`src/rtl/mem_access_ctrl.sv`:
```
// LC-3b MEM-stage access controller: runs LDB/LDW/LDI/STB/STW/STI against the
// data memory with a resp handshake and holds the pipeline until the access retires.
module mem_access_ctrl (
  input  logic        clk,
  input  logic        reset_n,
  input  logic        in_valid,
  input  logic [3:0]  in_opcode,
  input  logic [15:0] in_address,
  input  logic [15:0] in_wdata,
  output logic        stall,
  output logic        out_valid,
  output logic [15:0] out_rdata,
  output logic [15:0] out_address,
  output logic        dmem_read,
  output logic        dmem_write,
  output logic [15:0] dmem_address,
  output logic [15:0] dmem_wdata,
  output logic [1:0]  dmem_byte_enable,
  input  logic [15:0] dmem_rdata,
  input  logic        dmem_resp
);

  localparam int DATA_W = 16;

  localparam logic [3:0] OP_LDB = 4'b0010;
  localparam logic [3:0] OP_LDW = 4'b0110;
  localparam logic [3:0] OP_LDI = 4'b1010;
  localparam logic [3:0] OP_STB = 4'b0011;
  localparam logic [3:0] OP_STW = 4'b0111;
  localparam logic [3:0] OP_STI = 4'b1011;

  typedef enum logic [1:0] {IDLE, ACC1, ACC2, DONE} state_t;

  state_t              state;
  logic [3:0]          op_q;
  logic [DATA_W-1:0]   addr_q;
  logic [DATA_W-1:0]   wdata_q;
  logic [DATA_W-1:0]   ptr_q;
  logic [DATA_W-1:0]   rdata_q;

  logic in_is_mem;
  logic q_indirect;
  logic q_byte;
  logic q_direct_store;

  function automatic logic is_mem_op(input logic [3:0] op);
    return (op == OP_LDB) || (op == OP_LDW) || (op == OP_LDI) ||
           (op == OP_STB) || (op == OP_STW) || (op == OP_STI);
  endfunction

  function automatic logic [DATA_W-1:0] sext_byte(input logic [7:0] b);
    logic signed [7:0]        sb;
    logic signed [DATA_W-1:0] wide;
    sb   = b;
    wide = sb;
    return wide;
  endfunction

  assign in_is_mem      = in_valid && is_mem_op(in_opcode);
  assign q_indirect     = (op_q == OP_LDI) || (op_q == OP_STI);
  assign q_byte         = (op_q == OP_LDB) || (op_q == OP_STB);
  // STI's first access is a pointer read, so only STB/STW write in ACC1.
  assign q_direct_store = (op_q == OP_STB) || (op_q == OP_STW);

  assign out_valid   = in_valid && !stall;
  assign out_rdata   = rdata_q;
  assign out_address = q_indirect ? ptr_q : addr_q;

  always_comb begin
    stall            = 1'b0;
    dmem_read        = 1'b0;
    dmem_write       = 1'b0;
    dmem_address     = {addr_q[15:1], 1'b0};
    dmem_wdata       = wdata_q;
    dmem_byte_enable = 2'b11;
    case (state)
      IDLE: stall = in_is_mem;
      ACC1: begin
        stall      = 1'b1;
        dmem_read  = !q_direct_store;
        dmem_write = q_direct_store;
        if (q_byte) begin
          dmem_address     = addr_q;
          dmem_byte_enable = addr_q[0] ? 2'b10 : 2'b01;
          dmem_wdata       = {wdata_q[7:0], wdata_q[7:0]};
        end
      end
      ACC2: begin
        stall        = 1'b1;
        dmem_address = {ptr_q[15:1], 1'b0};
        dmem_read    = (op_q == OP_LDI);
        dmem_write   = (op_q == OP_STI);
      end
      DONE: stall = 1'b0;
      default: stall = 1'b0;
    endcase
  end

  always_ff @(posedge clk or negedge reset_n) begin
    if (!reset_n) begin
      state   <= IDLE;
      op_q    <= '0;
      addr_q  <= '0;
      wdata_q <= '0;
      ptr_q   <= '0;
      rdata_q <= '0;
    end else begin
      case (state)
        IDLE: begin
          if (in_is_mem) begin
            op_q    <= in_opcode;
            addr_q  <= in_address;
            wdata_q <= in_wdata;
            state   <= ACC1;
          end
        end
        ACC1: begin
          if (dmem_resp) begin
            if (q_indirect) begin
              ptr_q <= dmem_rdata;
              state <= ACC2;
            end else begin
              if (op_q == OP_LDW)
                rdata_q <= dmem_rdata;
              else if (op_q == OP_LDB)
                rdata_q <= sext_byte(addr_q[0] ? dmem_rdata[15:8] : dmem_rdata[7:0]);
              state <= DONE;
            end
          end
        end
        ACC2: begin
          if (dmem_resp) begin
            if (op_q == OP_LDI)
              rdata_q <= dmem_rdata;
            state <= DONE;
          end
        end
        // One unstalled cycle lets the pipeline move past the instruction still on the inputs.
        DONE: state <= IDLE;
        default: state <= IDLE;
      endcase
    end
  end

endmodule

```
`config.mk`:
```
export PLATFORM = ihp-sg13g2
export DESIGN_NAME = mem_access_ctrl
export DESIGN_NICKNAME = d
export VERILOG_FILES = /design/src/rtl/mem_access_ctrl.sv
export SDC_FILE = /design/constraint.sdc
export NUM_CORES = 1
export LEC_CHECK = 0
export ABC_CLOCK_PERIOD_IN_PS = 1300
export BUFFER_PORTS_ARGS = -buffer_cell sg13g2_buf_4
export CORE_MARGIN = 24
export CORE_UTILIZATION = 46
export CTS_BUF_LIST = sg13g2_buf_16
export CTS_CLUSTER_SIZE = 8
export DETAILED_ROUTE_END_ITERATION = 16
export PLACE_DENSITY = 0.77
export SYNTH_ARGS = -nofsm -noshare
export SYNTH_HDL_FRONTEND = slang
export SYNTH_SLANG_ARGS = --single-unit
```
`constraint.sdc`:
```
create_clock -name clk -period 1.3 [get_ports clk]
set_clock_uncertainty 0.2 [all_clocks]
set_input_delay 0.26 -clock clk [delete_from_list [all_inputs] [get_ports clk]]
set_output_delay 0.26 -clock clk [all_outputs]
set_load 0.05 [all_outputs]
```
* After elaboration in Yosys (flattened, before gate mapping)
Cells that the tools add are included.
** Operators by class
- Add/sub/neg operators :: 0
- $mul :: 0
- Div/mod/pow operators :: 0
- Order comparisons :: 0
- Equal/unequal tests :: 21
- Shifts and indexed selects :: 0
- Muxes and demuxes :: 24
- Bitwise gates (word level) :: 0
- Reduce and logical (&&, ||, !) cells :: 19
** Operators with widths (number)
- two-way mux 16 bit :: 9
- one-hot mux 16 bit (2 select lines) :: 2
- equality test 4 x 2 -> 1 bit (second input constant) :: 4
- equality test 4 x 3 -> 1 bit (second input constant) :: 4
- equality test 4 bit (second input constant) :: 4
- two-way mux 2 bit :: 6
- inequality test 2 bit (second input constant) :: 5
- logical OR 1 bit :: 8
- two-way mux 8 bit :: 1
- one-hot mux 2 bit (4 select lines) :: 1
- AND reduction 3 bit :: 2
- AND reduction 6 bit :: 1
- equality test 2 bit (second input constant) :: 2
- one-hot mux 1 bit (2 select lines) :: 2
- inequality test 3 bit (second input constant) :: 1
- one-hot mux 1 bit (3 select lines) :: 1
- equality test 2 x 1 -> 1 bit (second input constant) :: 1
- logical AND 1 bit :: 2
- zero test 1 bit :: 2
- zero test 2 bit :: 1
- two-way mux 1 bit :: 2
- AND reduction 2 bit :: 1
- nonzero test 2 bit :: 1
- OR reduction 2 bit :: 1
** Storage, ports and cells
- Bits in registers :: 70
- Bits in latches :: 0
- Memory bits (writable) :: 0
- Memory bits (read-only) :: 0
- Input bits :: 56
- Output and inout bits :: 70
- Logic and storage cells :: 70
- Memories kept :: 0

* Longest topological paths before layout
Gate-level depths: netlist of the first run.
- Depth in word-level cells :: 10
- Mapped depth :: 6
- Gate-level depth less buffers :: 4

* Worst setup path after synthesis of the first run
No wires, ideal clock.
- Kind :: register to output
- Start :: register state[0]
- End :: output dmem_byte_enable[0]
- Arrival :: 1229 ps
- Required time :: 840 ps
- Setup slack :: -389 ps
- Cell stages (with the launch flop) :: 6
- Path buffers :: 1
- Path through :: dfrbpq_1 > nor2b_1 > and3_1 > buf_1 > and2_1 > inv_1
** On the way
- Word-level cells in the longest chain between the ends :: 2
** Ends and longest elaborated chain
- start, declared :: line 34 : state_t state;
- start signal, assigned :: line 101 : state <= IDLE;
- start signal, assigned :: line 114 : state <= ACC1;
- start signal, assigned :: line 121 : state <= ACC2;
- equality test 2 x 1 -> 1 bit :: line 76 : case (state)
- two-way mux 2 bit :: line 76
- end, declared :: line 18 : output logic [1:0] dmem_byte_enable,
No other way between the ends.

* Worst setup path after layout of the first run
- Start :: register state[0]
- End :: output dmem_wdata[12]
** On the way
- Word-level cells in the longest chain between the ends :: 2
** Ends and longest elaborated chain
- equality test 2 x 1 -> 1 bit :: line 76
- two-way mux 16 bit :: line 76
- end, declared :: line 17 : output logic [15:0] dmem_wdata,
No other way between the ends.

==> qor.csv, run 1 <==
metric;value;unit
status;finished with violations;
violations;max-fanout violations, negative setup slack;
crit_required;0.84;ns
post_synth_num_cell_types;23;
synth_xor_area_share;0;%
antenna_cells;0;
drive_above_1_share;49.44;%
htreeDepth;4;
cp-start-kind;register;
grt_max_degree;17;
drv_fanout;1;
synth_comb_area_leader;multiplexers;
antenna_found_initial;0;
setup_ws;-0.2493;ns
fillers;490;
critical_path.endpoint;dmem_wdata[12];
fin_crit_sh;119.2;%
dpl_cell_area;8381;um^2
cts_made_buffers;17;
synthSimpleGateAreaFrac;4.178;%
finalHoldViolCount;0;
rows;30;
root_buffer;buf_16;
synthTopCellsByArea;dfrbpq_1 (55%), mux2_1 (33%), a21o_1 (2.5%);
grt_pass1_vias;2845;
num_vias;2568;
drc_errors;0;
hp-class;input pin to register;
rsz0062_at_grt;yes;
initial_core_util;47.15;%
ff_latch_area;3435;um^2
die_width;164.2;um
first_pass_iters;6;
fin_setup_tns;-11.21;ns
yosys_warnings;1;
period_needed;1.549;ns
cpPeakStageDelay;0.20;ns
ant_nets;0;
critPathKind;register to output pin;
synth_ff_type;dfrbpq_1;
nWellTaps;0;
cp_slowest_cell;dfrbpq_2;
numClockSinks;70;
synth_fp_nets;313;
ir_drop;24810;uV
synth_common_cells;mux2_1 (113), dfrbpq_1 (70), buf_1 (18);
netlist_area;6211;um^2
r2r_slack;-0.15;ns
slew_headroom;90.62;%
synth.avg_cell_area;24.17;um^2
ys_ff_latch;70;
synth_cells;257;
r2r-start;state[0]$_DFFE_PN0P_;
cap_violations;0;
fin_cells;445;
setup_viol;78;
leakage;331.9;nW
reg2reg_to;out_rdata[11]$_DFFE_PN0P_;
die_h;164.2;um
wl_per_cell;34.25;um
io_pins;126;
finalWeightedCongestion;0.4975;
fmax;0.6455;GHz
core;13170;um^2
cp_max_fo;7;
worstMarginPinSlew;0.2351;ns
crit_path_end_kind;output pin;
drv_slew;0;
finalInstanceArea;9881;um^2
dr.first_iter.drc_count;121;
clkTransAtPathRegs;0.02;ns
area_delta_synth_final;59.10;%
reg2regPathDepth;9;
overflow;0;
post-dp-hpwl;12000;um
timing.hold.ws;0.03949;ns
yosysSeqAreaShare;55.22;%
multi_input_area;2625;um^2
cts_buffer_depth;2;
place_inst;405;
muxShareOfSynthArea;33.01;%
io_buffers;125;
grt.total_usage;7.655;%
cp_cell_sequence;nor2b_2 -> and3_2 -> buf_8 -> mux2_2 -> buf_8;
synth_top_area_cell;dfrbpq_1;
synth_compound_area_share;3.768;%
viasPerCell;5.771;
fin_nets;488;
synth_most_common_cell;mux2_1;
clk_latency;0.21;ns
cp_common_cell;buf_8;
startpoint;state[0]$_DFFE_PN0P_;
pwr_density_cell;1549;nW/um^2
hold_buffers;0;
synth_top_cell_area_share;55.22;%
grt_pass1_wl;22150;um
die_area;26960;um^2
drt_wl_total;15240;um
cts_tree;built;
arrival;1.09;ns
## registers in the layout, indices dropped and copies added, names as in the netlist
register	flops
wdata_q	16
op_q	4
state	2
addr_q	16
ptr_q	16
out_rdata	16
## power by group
group	total [mW]	internal (mW)	switching (mW)
Clock	2.70	1.92	0.778
Combinational	7.72	4.02	3.70
Sequential	4.89	4.37	0.515
## critical path: cells and delay by family (launching register included)
family / cells / cell delay [ns]
and+or+nand+nor: 2 / 0.29
muxes: 1 / 0.19
buffers and inverters: 2 / 0.20
DFF: 1 / 0.20
## placed cells by master, fill, tap and decap left out, types with 5 or more instances in the layout
master	instances
dfrbpq_1	67
buf_1	20
buf_16	20
inv_1	19
mux2_2	27
buf_8	53
nand2_1	6
mux2_1	86
buf_2	14
a21o_1	11
buf_4	88
nor2b_2	5
## layer usage
layer   track usage [%]  up-vias  wire, um
Metal4                0        0       167
Metal1                -     1342         -
Metal2            21.43     1194      9364
Metal3            10.48       32      5708
Metal5                0        -         0
## worst min-delay path by stage
stage / to / start / depth (start not counted) / slack (ns)
after detailed placement: wdata_q[10]$_DFFE_PN0P_ / wdata_q[10]$_DFFE_PN0P_ / 1 / 0.11
after floorplan: op_q[1]$_DFFE_PN0P_ / op_q[1]$_DFFE_PN0P_ / 1 / 0.08
final: wdata_q[3]$_DFFE_PN0P_ / in_wdata[3] / 2 / 0.04
after global placement: wdata_q[8]$_DFFE_PN0P_ / wdata_q[8]$_DFFE_PN0P_ / 1 / 0.11
after CTS: wdata_q[3]$_DFFE_PN0P_ / in_wdata[3] / 2 / 0.02
after global routing: wdata_q[4]$_DFFE_PN0P_ / in_wdata[4] / 2 / 0.03
## kinds of logic (layout without fill, tap and decap cells)
family	Yosys count	after routing
buffers and inverters	27	215
AND/OR/NAND/NOR	28	28
AO/OA/AOI/OAI	19	19
multiplexers	113	113
flip-flops	70	70
## layout make-up
class,instances,area share [%]
inverters,5,0.3305
flip-flops and latches,70,34.76
clock inverters,15,0.8263
repair buffers,178,29.71
multi-input cells,160,26.57
clock buffers,17,7.804
## metrics by stage
stage | setup WS (ns) | util (%) | power [mW]
CTS | -0.2341 | 74.28 | 15.24
global route | -0.2894 | 75.01 | 15.85
global placement | -0.007481 | 63.62 | 11.34
detailed placement | -0.04007 | 63.62 | 11.45
floorplan | -0.06519 | - | 9.063
finish | -0.2493 | 75.01 | 15.31
## what timing repair did
action	in CTS	in global routing
endpoints found under the setup margin	61	78
hold endpoints to repair	0	0
pin swaps	7	1
resized for setup	64	11
setup buffers	6	5
No activity file was read; power rests on OpenSTA's default activity.
==> run 2: changes to the inputs <==
--- a/config.mk
+++ b/config.mk
@@ -7,12 +7,15 @@
 export LEC_CHECK = 0
 export ABC_CLOCK_PERIOD_IN_PS = 1300
 export BUFFER_PORTS_ARGS = -buffer_cell sg13g2_buf_4
+export CAP_MARGIN = 0
+export CORE_ASPECT_RATIO = 2
 export CORE_MARGIN = 24
 export CORE_UTILIZATION = 46
 export CTS_BUF_LIST = sg13g2_buf_16
 export CTS_CLUSTER_SIZE = 8
 export DETAILED_ROUTE_END_ITERATION = 16
 export PLACE_DENSITY = 0.77
+export SETUP_SLACK_MARGIN = 0.15
 export SYNTH_ARGS = -nofsm -noshare
 export SYNTH_HDL_FRONTEND = slang
 export SYNTH_SLANG_ARGS = --single-unit
==> run 2 against run 1 <==
  * The flow still finishes with violations (max-fanout violations, negative setup slack)
  * Sequential share of layout area down 2.3 points
  * Routed wire length increased by 11%
  * Die area is 2.5% higher
  * Non-clock buffer count increased by 30
  * Sequential cell count did not move
  * Utilization grew 6.1 points
  * Clock-buffer cell count is the same
  * Maximum frequency fell by 2.1%
  * Critical path type unchanged
  * Largest cell class is now non-clock buffers
  * Largest power group unchanged
  * Highest routed layer unchanged
==> qor.csv, run 2 (synthesized netlist as in run 1, its figures left out) <==
metric;value;unit
fin_setup_tns;-17.93;ns
grt_pass1_vias;2972;
cpPeakStageDelay;0.19;ns
ir_drop;19710;uV
clk_latency;0.21;ns
hold_buffers;0;
die_h;212.3;um
min_delay_worst_endpoint;wdata_q[12]$_DFFE_PN0P_;
finalPower;16.10;mW
post-dp-hpwl;12160;um
r2r-start;state[1]$_DFFE_PN0P_;
cp_max_fo;3;
critPathKind;register to output pin;
fin_cells;470;
period_needed;1.583;ns
drc_errors;0;
root_buffer;buf_16;
overflow;0;
drive_above_1_share;52.98;%
r2r_slack;-0.20;ns
hp-class;input pin to register;
hp-start;in_wdata[12];
layout_commonest_cell;buf_4;
final_cell_mix;buf_4 (80), mux2_1 (74), dfrbpq_1 (67), buf_8 (64), mux2_2 (39);
io_pins;126;
rsz0062_at_grt;yes;
finalWeightedCongestion;0.5676;
finalHoldViolCount;0;
antenna_cells;0;
worstMarginPinSlew;0.2108;ns
wl_per_cell;35.96;um
reg2regPathDepth;13;
area_delta_synth_final;70.23;%
setup_viol;114;
cap_violations;0;
crit_path_end_kind;output pin;
cp_slowest_cell;and3_2;
die_area;27640;um^2
cts_buffer_depth;2;
core;13030;um^2
arrival;1.12;ns
cts_made_buffers;17;
numClockSinks;70;
dr.first_iter.drc_count;205;
io_buffers;125;
slew_headroom;91.59;%
die_width;130.2;um
fmax;0.6316;GHz
place_inst;413;
crit_required;0.84;ns
grt_max_degree;17;
min_path_cells;2;
leakage;302.8;nW
cp-start-kind;register;
grt_pass1_wl;23820;um
ant_nets;0;
grt.total_usage;8.269;%
status;finished with violations;
clkTransAtPathRegs;0.02;ns
reg2reg_to;state[0]$_DFFE_PN0P_;
cp_cell_sequence;nor2b_2 -> and3_2 -> buf_2 -> mux2_2 -> buf_8;
violations;max-fanout violations, negative setup slack;
fin_nets;518;
setup_ws;-0.2832;ns
dpl_cell_area;8540;um^2
antenna_found_initial;0;
htreeDepth;4;
nWellTaps;0;
drv_slew;0;
rows;42;
num_vias;2689;
viasPerCell;5.721;
first_pass_iters;4;
drv_fanout;1;
cts_tree;built;
pwr_density_cell;1523;nW/um^2
initial_core_util;47.66;%
timing.hold.ws;0.03765;ns
finalInstanceArea;10570;um^2
drt_wl_total;16900;um
fin_crit_sh;121.8;%
-- run 2: worst max path at each step --
stage / startpoint / end / slack [ns] / cells past startpoint
finish: op_q[1]$_DFFE_PN0P_ / dmem_wdata[9] / -0.28 / 5
global route: op_q[1]$_DFFE_PN0P_ / dmem_wdata[9] / -0.33 / 5
CTS: op_q[1]$_DFFE_PN0P_ / dmem_wdata[10] / -0.25 / 5
detailed placement: state[0]$_DFFE_PN0P_ / out_rdata[2]$_DFFE_PN0P_ / -0.05 / 6
global placement: op_q[1]$_DFFE_PN0P_ / out_rdata[4]$_DFFE_PN0P_ / -0.03 / 6
floorplan: op_q[1]$_DFFE_PN0P_ / ptr_q[10]$_DFFE_PN0P_ / -0.02 / 6
-- run 2: through the flow --
stage	setup WS [ns]	utilization (%)
after floorplan	-0.02051	-
after global placement	-0.02972	65.54
after detailed placement	-0.05134	65.54
after CTS	-0.2512	79.59
after global routing	-0.3306	81.13
final	-0.2832	81.13
-- run 2: what timing repair did --
item                       in CTS  in global routing
gates resized for setup        87                 17
pin swaps                       8                  4
setup endpoints to repair     114                115
setup buffers                  24                  6
-- run 2: final cells by class --
type | count | area [um^2]
Clock buffer | 17 | 771.1
Sequential cell | 70 | 3435
Fill cell | 415 | 2459
Multi-Input combinational cell | 160 | 2656
Inverter | 5 | 32.66
Timing Repair Buffer | 208 | 3623
Clock inverter | 10 | 54.43
-- run 2: critical path, delay by kind of cell (launching register included) --
family / cells / cell delay, ns
muxes: 1 / 0.19
buffers and inverters: 2 / 0.20
DFF: 1 / 0.18
and+or+nand+nor: 2 / 0.34
-- run 2: routing by layer --
layer	vias to the layer above	wire length (um)	GRT usage [%]
Metal5	-	0	0
Metal4	0	351	0
Metal3	49	7019	12.43
Metal2	1246	9532	21.82
Metal1	1394	-	-
-- run 2: power by group --
group	total, mW	switching (mW)	internal [mW]
Sequential	4.88	0.511	4.37
Combinational	8.57	3.94	4.63
Clock	2.65	0.749	1.90
==> run 3: changes to the inputs <==
--- a/config.mk
+++ b/config.mk
@@ -5,16 +5,17 @@
 export SDC_FILE = /design/constraint.sdc
 export NUM_CORES = 1
 export LEC_CHECK = 0
+export ABC_AREA = 1
 export ABC_CLOCK_PERIOD_IN_PS = 1300
 export BUFFER_PORTS_ARGS = -buffer_cell sg13g2_buf_4
 export CAP_MARGIN = 0
 export CORE_ASPECT_RATIO = 2
-export CORE_MARGIN = 24
-export CORE_UTILIZATION = 46
+export CORE_MARGIN = 20
+export CORE_UTILIZATION = 47
 export CTS_BUF_LIST = sg13g2_buf_16
 export CTS_CLUSTER_SIZE = 8
 export DETAILED_ROUTE_END_ITERATION = 16
-export PLACE_DENSITY = 0.77
+export PLACE_DENSITY = 0.78
 export SETUP_SLACK_MARGIN = 0.15
 export SYNTH_ARGS = -nofsm -noshare
 export SYNTH_HDL_FRONTEND = slang
==> run 3 against run 2 <==
  * The flow still finishes with violations (max-fanout violations, negative setup slack)
  * Non-clock buffer count is 24 higher
  * Utilization is 5.5 points higher
  * Die area is 9.7% lower
  * Via count is 49% higher
  * Cell count is 33% higher
  * Worst setup slack worse by 0.047 ns
  * Maximum frequency is 2.9% lower
  * Sequential power is 2% lower
  * Critical path depth is 11 higher
  * First-iteration DRC count is 77% higher
  * Clock power is 4% higher
  * Synthesized cell count is 52% higher
  * Critical path type is now register to register
  * Critical endpoint is now out_rdata[8]$_DFFE_PN0P_
==> qor.csv, run 3 <==
metric;value;unit
finalHoldViolCount;0;
drive_above_1_share;49.52;%
startpoint;state[1]$_DFFE_PN0P_;
reg2reg_to;out_rdata[8]$_DFFE_PN0P_;
synth.avg_cell_area;16.28;um^2
p_int;10.16;mW
root_buffer;buf_16;
p_seq_share;29.3;%
nWellTaps;0;
grt_pass1_vias;3674;
viasPerCell;6.420;
period_needed;1.631;ns
critical_path.endpoint;out_rdata[8]$_DFFE_PN0P_;
violations;max-fanout violations, negative setup slack;
synth_top_cell_area_share;54.02;%
drc_errors;0;
fillers;357;
fin_nets;667;
reg2regPathDepth;16;
ir_drop;12690;uV
num_vias;4006;
synthTopCellsByArea;dfrbpq_1 (54%), nand2_1 (13%), mux2_1 (12%);
die_h;204.4;um
switching_power;6.146;mW
cts_buffer_depth;2;
setup_viol;115;
rsz0062_at_grt;yes;
setup_ws;-0.3306;ns
drt_wl_total;22530;um
io_pins;126;
initial_core_util;49.01;%
final_cell_mix;buf_4 (98), nand2_1 (80), dfrbpq_1 (65), buf_8 (56), buf_1 (46);
crit_path_end_kind;register;
cp_max_fo;8;
cts_tree;built;
critPathKind;register to register;
synth_common_cells;nand2_1 (111), dfrbpq_1 (70), mux2_1 (42);
rows;42;
antenna_found_initial;0;
synth_top_area_cell;dfrbpq_1;
core;12950;um^2
fin_util;86.60;%
overflow;0;
post-dp-hpwl;13200;um
antenna_cells;0;
r2r-start;state[1]$_DFFE_PN0P_;
grt_pass1_wl;28450;um
yosys_warnings;1;
cts_made_buffers;17;
pwr_density_cell;1454;nW/um^2
clkTransAtPathRegs;0.02;ns
wl_per_cell;36.11;um
status;finished with violations;
hold_buffers;0;
synth_ff_type;dfrbpq_1;
metal2Wirelength;12150;um
grt_max_degree;17;
routed-wl-metal3;8183;um
dr.first_iter.drc_count;362;
drv_slew;0;
netlist_area;6349;um^2
fin_setup_tns;-24.03;ns
hp-start;in_address[0];
r2r_slack;-0.33;ns
ant_nets;0;
synth_cells;390;
finalWeightedCongestion;0.5266;
first_pass_iters;4;
cap_violations;0;
htreeDepth;4;
crit_required;1.20;ns
die_width;122.2;um
drv_fanout;1;
leakage;267.7;nW
arrival;1.53;ns
numClockSinks;70;
p_clk_share;16.9;%
area_delta_synth_final;76.71;%
worstMarginPinSlew;0.2725;ns
p_comb_share;53.8;%
wl_metal4;2203;um
io_buffers;125;
fmax;0.6133;GHz
yosysSeqAreaShare;54.02;%
post_synth_num_cell_types;19;
synth_most_common_cell;nand2_1;
layout_commonest_cell;buf_4;
cp-start-kind;register;
slew_headroom;89.13;%
clk_latency;0.21;ns
synth_fp_nets;446;
p_sw_share;37.68;%
ys_ff_latch;70;
fin_crit_sh;125.4;%
dr.max_layer_used;Metal4;
hp-class;input pin to register;
min_path_cells;3;
grt.total_usage;10.90;%
die_area;24970;um^2
run 3: timing repair:
item / in CTS / in global routing
gates resized for setup: 124 / 37
cloned: 0 / 0
setup buffers: 27 / 11
pin swaps: 19 / 10
endpoints found under the setup margin: 105 / 115
run 3: metrics by stage:
stage          worst slack (ns)  power (mW)  hold WS, ns  cell area, um^2  instances
6_report                -0.3306       16.31      0.02401            11220        624
4_1_cts                 -0.2350       15.56      0.01150            10770        613
3_3_place_gp           -0.02854       11.22      0.07966             8849        554
3_5_place_dp           -0.04668       11.35      0.08576             8849        554
2_1_floorplan          -0.06569       8.850      0.06788             6655        390
5_1_grt                 -0.4116       16.83      0.01672            11220        624
run 3: power groups by stage:
stage,logic [mW],clock network [mW],registers [mW]
2_1_floorplan,3.97,0,4.88
3_3_place_gp,6.56,0,4.65
3_5_place_dp,6.67,0,4.68
4_1_cts,8.15,2.72,4.70
5_1_grt,9.14,2.84,4.84
6_report,8.78,2.76,4.77
run 3: how the worst min path moves through the flow:
stage,to,slack (ns)
finish,addr_q[0]$_DFFE_PN0P_,0.02
global route,wdata_q[9]$_DFFE_PN0P_,0.02
detailed placement,ptr_q[7]$_DFFE_PN0P_,0.09
global placement,ptr_q[7]$_DFFE_PN0P_,0.08
floorplan,ptr_q[7]$_DFFE_PN0P_,0.07
CTS,addr_q[0]$_DFFE_PN0P_,0.01
run 3: cell families (layout without fill, tap and decap cells):
group	count (synthesis)	count (layout)	synth area share, %
multiplexers	42	42	12.00
flip-flops	70	70	54.02
AND/OR/NAND/NOR	162	162	19.38
AO/OA/AOI/OAI	56	56	8.030
buffers and inverters	60	294	6.573
run 3: per-layer routing:
metal,vias to the layer above,global-route usage [%]
Metal5,-,0
Metal4,0,1.230
Metal3,263,13.80
Metal2,1965,30.23
Metal1,1778,-
run 3: critical path, stage by stage (launching register included):
cell      delay [ns]
dfrbpq_2        0.18
inv_2           0.04
nand2_2         0.07
buf_1           0.10
buf_1           0.08
buf_1           0.07
buf_1           0.07
buf_1           0.06
buf_1           0.07
buf_1           0.08
buf_2           0.09
nand2_2         0.04
nand2_2         0.12
inv_4           0.08
buf_16          0.09
nand2_2         0.06
nand2_2         0.04
run 3: area by class of cell:
cell class                 count  area, um^2  area share [%]
clock buffer                  17       771.1           6.874
clock inverter                15       81.65          0.7278
inverter                      30       190.5           1.698
multi-input combinational    260        2861           25.51
sequential                    70        3438           30.65
timing repair buffer         232        3876           34.55
